$ cat src/rtl/pc_pkg.sv
// Shared types for the fetch-stage PC generator.
// src_e order encodes redirect priority: a higher value wins.
package pc_pkg;

    typedef enum logic [2:0] {
        SRC_NONE,
        SRC_BRANCH,
        SRC_JUMP,
        SRC_RET,
        SRC_FLUSH
    } src_e;

    localparam int unsigned INSTR_BYTES_DEFAULT = 4;

endpackage

$ cat src/rtl/ras_stack.sv
// Circular return-address stack.
// When full, a push overwrites the oldest entry. Only ptr/count are reset.
module ras_stack #(
    parameter int unsigned RAS_DEPTH = 4,
    parameter int unsigned ADDR_W    = 32
) (
    input  logic              clk,
    input  logic              rst,
    input  logic              push_i,
    input  logic              pop_i,
    input  logic              clear_i,
    input  logic [ADDR_W-1:0] data_i,
    output logic [ADDR_W-1:0] top_o,
    output logic              empty_o,
    output logic              full_o
);

    localparam int unsigned PW = $clog2(RAS_DEPTH);
    localparam int unsigned CW = PW + 1;
    localparam logic [PW-1:0] PtrOne  = PW'(1);
    localparam logic [CW-1:0] CntOne  = CW'(1);
    localparam logic [CW-1:0] CntFull = CW'(RAS_DEPTH);

    logic [ADDR_W-1:0] mem_q [RAS_DEPTH];
    logic [PW-1:0]     ptr_q, ptr_d;
    logic [CW-1:0]     cnt_q, cnt_d;
    logic              wr_en;
    logic [PW-1:0]     wr_idx;

    assign empty_o = (cnt_q == '0);
    assign full_o  = (cnt_q == CntFull);
    assign top_o   = mem_q[ptr_q - PtrOne];

    always_comb begin
        ptr_d  = ptr_q;
        cnt_d  = cnt_q;
        wr_en  = 1'b0;
        wr_idx = ptr_q;
        if (clear_i) begin
            ptr_d = '0;
            cnt_d = '0;
        end else if (push_i && pop_i && !empty_o) begin
            // Pop-then-push collapses to replacing the top in place.
            wr_en  = 1'b1;
            wr_idx = ptr_q - PtrOne;
        end else if (push_i) begin
            wr_en = 1'b1;
            ptr_d = ptr_q + PtrOne;
            if (!full_o) begin
                cnt_d = cnt_q + CntOne;
            end
        end else if (pop_i && !empty_o) begin
            ptr_d = ptr_q - PtrOne;
            cnt_d = cnt_q - CntOne;
        end
    end

    always_ff @(posedge clk) begin
        if (rst) begin
            ptr_q <= '0;
            cnt_q <= '0;
        end else begin
            ptr_q <= ptr_d;
            cnt_q <= cnt_d;
        end
    end

    always_ff @(posedge clk) begin
        if (wr_en) begin
            mem_q[wr_idx] <= data_i;
        end
    end

endmodule

$ cat src/rtl/pc_gen_ras.sv
// Fetch PC generator: prioritised redirects, stall-time redirect capture
// and a return-address stack for predicted returns.
module pc_gen_ras
    import pc_pkg::*;
#(
    parameter int unsigned ADDR_W      = 32,
    parameter logic [ADDR_W-1:0] RESET_VEC = '0,
    parameter int unsigned INSTR_BYTES = INSTR_BYTES_DEFAULT,
    parameter int unsigned RAS_DEPTH   = 4
) (
    input  logic              clk,
    input  logic              rst,
    input  logic              stall,
    input  logic              flush_valid,
    input  logic [ADDR_W-1:0] flush_pc,
    input  logic              ret_valid,
    input  logic [ADDR_W-1:0] ret_fallback,
    input  logic              jump_valid,
    input  logic [ADDR_W-1:0] jump_pc,
    input  logic              branch_valid,
    input  logic [ADDR_W-1:0] branch_pc,
    input  logic              call_valid,
    input  logic [ADDR_W-1:0] call_ret_addr,
    output logic [ADDR_W-1:0] pc,
    output logic [ADDR_W-1:0] pc_plus,
    output logic              redirect_pend,
    output logic              ras_empty,
    output logic              ras_full
);

    localparam logic [ADDR_W-1:0] Incr = ADDR_W'(INSTR_BYTES);

    logic [ADDR_W-1:0] pc_q, pc_d;
    logic              pend_q, pend_d;
    src_e              cap_src_q, cap_src_d;
    logic [ADDR_W-1:0] cap_tgt_q, cap_tgt_d;

    src_e              live_src;
    logic [ADDR_W-1:0] live_tgt;
    logic [ADDR_W-1:0] ras_top;
    logic [ADDR_W-1:0] ret_tgt;

    ras_stack #(
        .RAS_DEPTH (RAS_DEPTH),
        .ADDR_W    (ADDR_W)
    ) u_ras (
        .clk     (clk),
        .rst     (rst),
        .push_i  (call_valid),
        .pop_i   (ret_valid),
        .clear_i (flush_valid),
        .data_i  (call_ret_addr),
        .top_o   (ras_top),
        .empty_o (ras_empty),
        .full_o  (ras_full)
    );

    assign pc            = pc_q;
    assign pc_plus       = pc_q + Incr;
    assign redirect_pend = pend_q;
    assign ret_tgt       = ras_empty ? ret_fallback : ras_top;

    always_comb begin
        live_src = SRC_NONE;
        live_tgt = '0;
        if (flush_valid) begin
            live_src = SRC_FLUSH;
            live_tgt = flush_pc;
        end else if (ret_valid) begin
            live_src = SRC_RET;
            live_tgt = ret_tgt;
        end else if (jump_valid) begin
            live_src = SRC_JUMP;
            live_tgt = jump_pc;
        end else if (branch_valid) begin
            live_src = SRC_BRANCH;
            live_tgt = branch_pc;
        end
    end

    always_comb begin
        pc_d      = pc_q;
        pend_d    = pend_q;
        cap_src_d = cap_src_q;
        cap_tgt_d = cap_tgt_q;
        if (!stall) begin
            pend_d = 1'b0;
            if (live_src != SRC_NONE) begin
                pc_d = live_tgt;
            end else if (pend_q) begin
                pc_d = cap_tgt_q;
            end else begin
                pc_d = pc_plus;
            end
        end else if (live_src != SRC_NONE && (!pend_q || live_src >= cap_src_q)) begin
            // Equal priority overwrites: the newest redirect of a class is the relevant one.
            pend_d    = 1'b1;
            cap_src_d = live_src;
            cap_tgt_d = live_tgt;
        end
    end

    always_ff @(posedge clk) begin
        if (rst) begin
            pc_q      <= RESET_VEC;
            pend_q    <= 1'b0;
            cap_src_q <= SRC_NONE;
            cap_tgt_q <= '0;
        end else begin
            pc_q      <= pc_d;
            pend_q    <= pend_d;
            cap_src_q <= cap_src_d;
            cap_tgt_q <= cap_tgt_d;
        end
    end

endmodule

$ cat config.mk
export PLATFORM = asap7
export DESIGN_NAME = pc_gen_ras
export DESIGN_NICKNAME = d
export VERILOG_FILES = /design/src/rtl/pc_pkg.sv /design/src/rtl/ras_stack.sv /design/src/rtl/pc_gen_ras.sv
export SDC_FILE = /design/constraint.sdc
export NUM_CORES = 1
export LEC_CHECK = 0
export ABC_AREA = 1
export BUFFER_PORTS_ARGS = -buffer_cell BUFx3_ASAP7_75t_R
export CAP_MARGIN = 20
export CORE_MARGIN = 0.75
export CORE_UTILIZATION = 50
export CORNER = BC
export DETAILED_ROUTE_END_ITERATION = 10
export PLACE_DENSITY = 0.82
export SLEW_MARGIN = 10
export SYNTH_ARGS = -nofsm -noshare
export SYNTH_HDL_FRONTEND = slang
export SYNTH_SLANG_ARGS = --single-unit
$ cat constraint.sdc
# times in ps, capacitances in fF
create_clock -name clk -period 210 [get_ports clk]
set_input_delay 21 -clock clk [delete_from_list [all_inputs] [get_ports clk]]
set_output_delay 21 -clock clk [all_outputs]
set_load 5 [all_outputs]
==> run_results.csv, run 1 <==
group,metric,value,unit
run_status,status,"complete, but fails checks",
run_status,violations,"negative setup slack",
placed_design,dpl.hpwl,3725,um
placed_design,io_buffers,234,
job,drv_cap,0,
routing,ant_nets,0,
timing,maxSlewHeadroom,0.5160,
setup_path,worstSetupPathType,"reg2out",
yosys,synth-compound-area-share,0.2404,
clock_tree,cts_tree,"built",
routing,wl_per_cell,2.534,um
global_route,grt_usage,0.1280,
routing,firstDrtPassIters,6,
yosys,synth_top_cell_area_share,0.2826,
finish,nFillCells,1579,
clock_tree,cts_root_buffer,"BUFx4",
yosys,syn-cell-area,207.4,um2
pwr,p_per_area,18850,mW/mm2
yosys,yosys.area_share.adder,0,
yosys,synth-simple-area-share,0.3661,
clock_tree,clkTransAtPathRegs,14,ps
yosys,yosysSeqAreaShare,0.2826,
setup_path,cp.arrival,247,ps
finish,multi_input_area,141.0,um2
die,std_cell_rows,75,
yosys,synth_nets,1877,
finish,finalCoreUtilization,0.7120,
timing,hold_viol,0,
finish,final_cells,2491,
timing,holdWs,0.3761,ps
pwr,finalPower,0.005532,W
timing,finalCritPeriodShare,1.276,
finish,antenna_cells,0,
min_path,hold_path.class,"in2reg",
placed_design,dp_cells,2066,
clock_tree,clock_latency,72,ps
die,core_area,412.3,um2
yosys,synth.avg_cell_area,0.1213,um2
die,die-area,478.1,um2
finish,nets,2496,
finish,drive_gt1_frac,0.4643,
finish,synthToLayoutAreaGrowth,41.53,%
clock_tree,cts_made_buffers,23,
setup_path,crit_required,189,ps
clock_tree,clock_path_buffers,3,
setup_path,end_kind,"output port",
die,die_w,21.87,um
pwr,leakagePower,206.1,nW
yosys,synth_xor_area_frac,0.01779,
setup_path,crit_path_start_kind,"flop",
timing,fmaxAchievable,3731,MHz
setup_path,critPathMaxFanout,4,
die,initial_core_util,0.5031,
yosys,yosysWarnings,1,
routing,via_per_inst,7.327,
routing,drc,0,
clock_tree,cts_sinks,201,
die,ios,235,
global_route,grt_remaining_overflow,0,
routing,drtIter0Drc,368,
finish,regArea,58.68,um2
global_route,grt_pass1_wl,8042,um
yosys,ys_top_cells_by_area,"DFFHQNx1 (28%), NAND2x1 (13%), NAND3x1 (13%), NOR2x1 (8.4%), AOI21x1 (7.3%)",
yosys,ys_seq_elements,201,
clock_tree,h-tree-depth,1,
timing,rsz0062_at_grt,"yes",
timing,fin_crit,268.0,ps
yosys,synth_comb_area_leader,"simple AND/OR/NAND/NOR gates",
yosys,ys_types,28,
timing,slew_viol_final,0,
die,die_h,21.87,um
routing,vias,18251,
global_route,grt_max_degree,53,
timing,skew,5.082,ps
timing,setup_tns,-3304,ps
routing,wl,6312,um
yosys,synth_area_leader_cell,"DFFHQNx1",
global_route,grt_pass1_vias,16062,
placed_design,gp_congestion,0.5856,
timing,layout_setup_ws,-58.05,ps
yosys,syn_inst,1709,
timing,worst_pin_slew,154.9,ps
pwr,peakVddDrop,0.006658,V
timing,finalSetupViolations,203,
==> area by class of cell <==
| class | instances | share of cell area |
|---|---|---|
| flip-flops and latches | 201 | 0.1999 |
| inverters | 157 | 0.02449 |
| repair buffers | 748 | 0.2616 |
| clock inverters | 1 | 0.0002484 |
| well taps | 150 | 0.01490 |
| multi-input cells | 1197 | 0.4805 |
| clock buffers | 37 | 0.01833 |
==> path summary, 6_finish.rpt <==
path	start	endpoint	slack [ps]	depth (start not counted)
setup / recovery	pc[14]	pc_plus[25]	-58	7
hold / removal	branch_pc[23]	pc[23]	0.4	6
setup reg to reg	u_ras.cnt_q[1]	u_ras.mem_q[3][1]	-26	10
hold reg to reg	u_ras.mem_q[1][13]	u_ras.mem_q[1][13]	43	2
==> cells by family after synthesis <==
logic type                count (synthesis)
and+or+nand+nor                         727
AOI/OAI and AO/OA                       447
buffers and inverters                   311
DFF                                     201
xor gates and xnor gates                 23
==> sequential cells by signal, summed over array words and instances (netlist names) <==
register       cells
pc                32
u_ras.ptr_q        2
redirect_pend      1
u_ras.cnt_q        3
cap_tgt_q         32
cap_src_q          3
u_ras.mem_q      128
==> stage by stage <==
stage,instance area [um2],setup slack [ps]
after floorplan,207.8,-3.775
after global placement,234.0,-5.635
after detailed placement,234.0,-8.716
after CTS,268.1,-58.81
after global routing,293.5,-65.07
final,293.5,-58.05
==> what timing repair did <==
action / 4_1_cts / 5_1_grt
pin swaps: 76 / 182
hold buffers: 249 / 4
endpoints found under the setup margin: 103 / 200
cloned: 6 / 22
setup buffers: 50 / 68
hold endpoints to repair: 200 / 4
resized for setup: 126 / 267
==> layer usage <==
metal,wire length (um),global-route usage,part of all wire,vias to the layer above
M3,3217,0.2766,0.51,1450
M4,719,0.02229,0.11,320
M6,1,0,0.00016,2
M1,-,-,-,6709
M5,313,0.03117,0.050,4
M7,0,0,0,-
M2,2060,0.2894,0.33,9766
==> power breakdown <==
part | internal (W) | switching, W | total, W
sequential | 0.00197 | 0.000170 | 0.00214
combinational | 0.00103 | 0.00119 | 0.00222
clock | 0.000624 | 0.000545 | 0.00117
total | 0.00363 | 0.00190 | 0.00553
==> cells in the final DEF (no fill, tap or decap), types with 4 or more instances in the layout <==
cell      instances
INVx2            11
AOI21x1         129
INVx1           142
DFFHQNx1        196
BUFx6f           90
NOR2x1          187
NOR2x2           16
NAND2x1         240
DFFHQNx2          5
AND2x2           40
BUFx4             4
AO21x1           74
XOR2x2           23
BUFx2           257
NAND3x1         112
BUFx4f           13
AND3x1            4
BUFx12f          48
NAND2x2          65
NAND3x2          50
BUFx3           346
AND2x4            8
OAI21x1         102
BUFx8            21
AO22x1           64
OA21x2           75
==> Yosys cell counts (all sizes together) <==
library cell	n
NAND2	305
NOR2	203
DFFHQN	201
NAND3	162
INV	157
BUF	154
AOI21	129
OAI21	102
OA21	75
AO21	74
AO22	64
AND2	48
XOR2	23
AND3	6
AND4	2
OA211	2
AOI22	1
NOR3	1
==> worst max-delay path: stages, from the launching register on <==
cell and delay [ps]:
DFFHQNx1 48, NOR2x1 19, NAND2x1 15, NOR2x1 13, NAND2x2 17, NOR2x1 15
XOR2x2 30, BUFx6f 15
No activity file was read; power rests on OpenSTA's default activity.
==> run 2, diff against run 1 <==
- CORE_UTILIZATION: 50 -> 25
- PLACE_DENSITY: 0.82 -> 0.52
==> run 2 against run 1 <==
Net effect: the flow still finishes with violations (negative setup slack); utilization is 36 points lower; worst hold slack improved by 3.3 ps; critical endpoint is now pc_plus[23]; final cell count fell by 0.36%; setup slack better by 7.7 ps; clock-buffer cell count down 15; sequential power is essentially flat; register-to-register slack better by 7 ps; combinational power fell by 8%; sequential share of layout area up 0.47 points; first-iteration DRC count decreased by 47%; power shrank 1.5%; routed wire length fell by 2.8%.
==> run_results.csv, run 2 (synthesis results as in run 1) <==
group,metric,value,unit
run_status,status,"complete, but fails checks",
run_status,violations,"negative setup slack",
finish,final_cell_mix,"BUFx3 (361), NAND2x1 (239), DFFHQNx1 (197), NOR2x1 (186), INVx1 (140)",
pwr,p_per_area,19010,mW/mm2
die,std_cell_rows,106,
placed_design,gp_congestion,0.5412,
clock_tree,cts_tree,"built",
routing,vias,16338,
global_route,grt_pass1_vias,15342,
finish,regMostFlops,"u_ras.mem_q",
global_route,grt_remaining_overflow,0,
routing,drc,0,
timing,fin_crit,260.3,ps
timing,hold_viol,0,
setup_path,end_kind,"output port",
placed_design,io_buffers,234,
die,die_h,30.30,um
clock_tree,clkTransAtPathRegs,12,ps
finish,largest_reg_flops,128,
pwr,peakVddDrop,0.006661,V
timing,finalCritPeriodShare,1.240,
finish,drive_gt1_frac,0.4328,
setup_path,crit_required,189,ps
clock_tree,cts_sinks,201,
setup_path,crit_path_start_kind,"flop",
clock_tree,cts_made_buffers,14,
setup_path,cp.arrival,239,ps
global_route,grt_pass1_wl,8919,um
timing,rsz0062_at_grt,"yes",
routing,wl_per_cell,2.471,um
job,drv_cap,0,
timing,fmaxAchievable,3841,MHz
timing,finalSetupViolations,145,
die,core_area,823.7,um2
timing,holdWs,3.641,ps
clock_tree,clock_path_buffers,3,
timing,layout_setup_ws,-50.33,ps
clock_tree,clock_latency,64,ps
setup_path,critPathMaxFanout,4,
finish,synthToLayoutAreaGrowth,38.25,%
timing,skew,5.398,ps
finish,nets,2376,
timing,slew_viol_final,0,
clock_tree,cts_root_buffer,"BUFx8",
die,ios,235,
setup_path,worstSetupPathType,"reg2out",
routing,wl,6133,um
finish,layout_commonest_cell,"BUFx3",
min_path,hold_path.class,"in2reg",
die,initial_core_util,0.2518,
timing,maxSlewHeadroom,0.4152,
routing,drtIter0Drc,196,
placed_design,dpl.hpwl,4570,um
routing,via_per_inst,6.583,
global_route,grt_max_degree,45,
finish,antenna_cells,0,
die,die-area,918.2,um2
timing,worst_pin_slew,187.1,ps
die,die_w,30.30,um
finish,finalCoreUtilization,0.3480,
clock_tree,h-tree-depth,1,
global_route,grt_usage,0.07780,
routing,ant_nets,0,
pwr,finalPower,0.005449,W
routing,firstDrtPassIters,3,
pwr,leakagePower,199.7,nW
## run 2: cell count changes in the layout (fill, tap and decap cells not counted), sizes merged
cell	change
NOR2	+1
BUF	-127
INV	+1
## run 2: worst paths after layout
kind                      start                 end  slack, ps  cells past startpoint
max                       pc[2]         pc_plus[23]        -50                      8
min                flush_pc[12]       cap_tgt_q[12]          4                      6
max reg2reg      u_ras.cnt_q[2]  u_ras.mem_q[0][22]        -18                     10
min reg2reg  u_ras.mem_q[0][10]  u_ras.mem_q[0][10]         42                      2
## run 2: per-stage QoR
| step | worst slack [ps] | setup TNS [ps] | instances | cell area, um2 |
|---|---|---|---|---|
| floorplan | -3.775 | -361.4 | 1709 | 207.8 |
| global placement | -8.477 | -447.5 | 2196 | 238.3 |
| detailed placement | -9.749 | -638.3 | 2196 | 238.3 |
| CTS | -60.97 | -1592 | 2416 | 268.4 |
| global route | -61.63 | -3179 | 2482 | 286.7 |
| finish | -50.33 | -2289 | 2482 | 286.7 |
## run 2: what timing repair did
item	in CTS	in global routing
pin swaps	56	123
cloned	16	8
hold endpoints to repair	199	0
resized for setup	169	216
setup endpoints to repair	137	188
setup buffers	48	74
hold buffers	132	0
## run 2: routing by layer
| metal | vias to the layer above | wire length [um] | track usage |
|---|---|---|---|
| M6 | 0 | 0 | 0 |
| M2 | 8998 | 2478 | 0.1810 |
| M1 | 6471 | - | - |
| M3 | 689 | 3079 | 0.1623 |
| M5 | 0 | 196 | 0.01703 |
| M7 | - | 0 | 0 |
| M4 | 180 | 378 | 0.01484 |
## run 2: worst max-delay path, cell delays in order (launching register included)
cell	delay [ps]
DFFHQNx2	47
NOR2x2	17
NAND2x2	11
BUFx6f	17
NOR2x2	12
BUFx6f	15
AND3x1	19
NOR2x1	15
BUFx3	21
## run 2: cell type report
| type | instances | area (um2) |
|---|---|---|
| Clock buffer | 22 | 5.409 |
| Clock inverter | 2 | 0.1895 |
| Fill cell | 3837 | 537.0 |
| Inverter | 157 | 7.203 |
| Multi-Input combinational cell | 1198 | 140.3 |
| Sequential cell | 201 | 58.67 |
| Tap cell | 266 | 7.757 |
| Timing Repair Buffer | 636 | 67.14 |
## run 2: power by group
part / total (W) / internal [W] / switching (W)
clock network: 0.00128 / 0.000715 / 0.000560
logic: 0.00205 / 0.000944 / 0.00111
registers: 0.00212 / 0.00198 / 0.000146
total: 0.00545 / 0.00363 / 0.00181
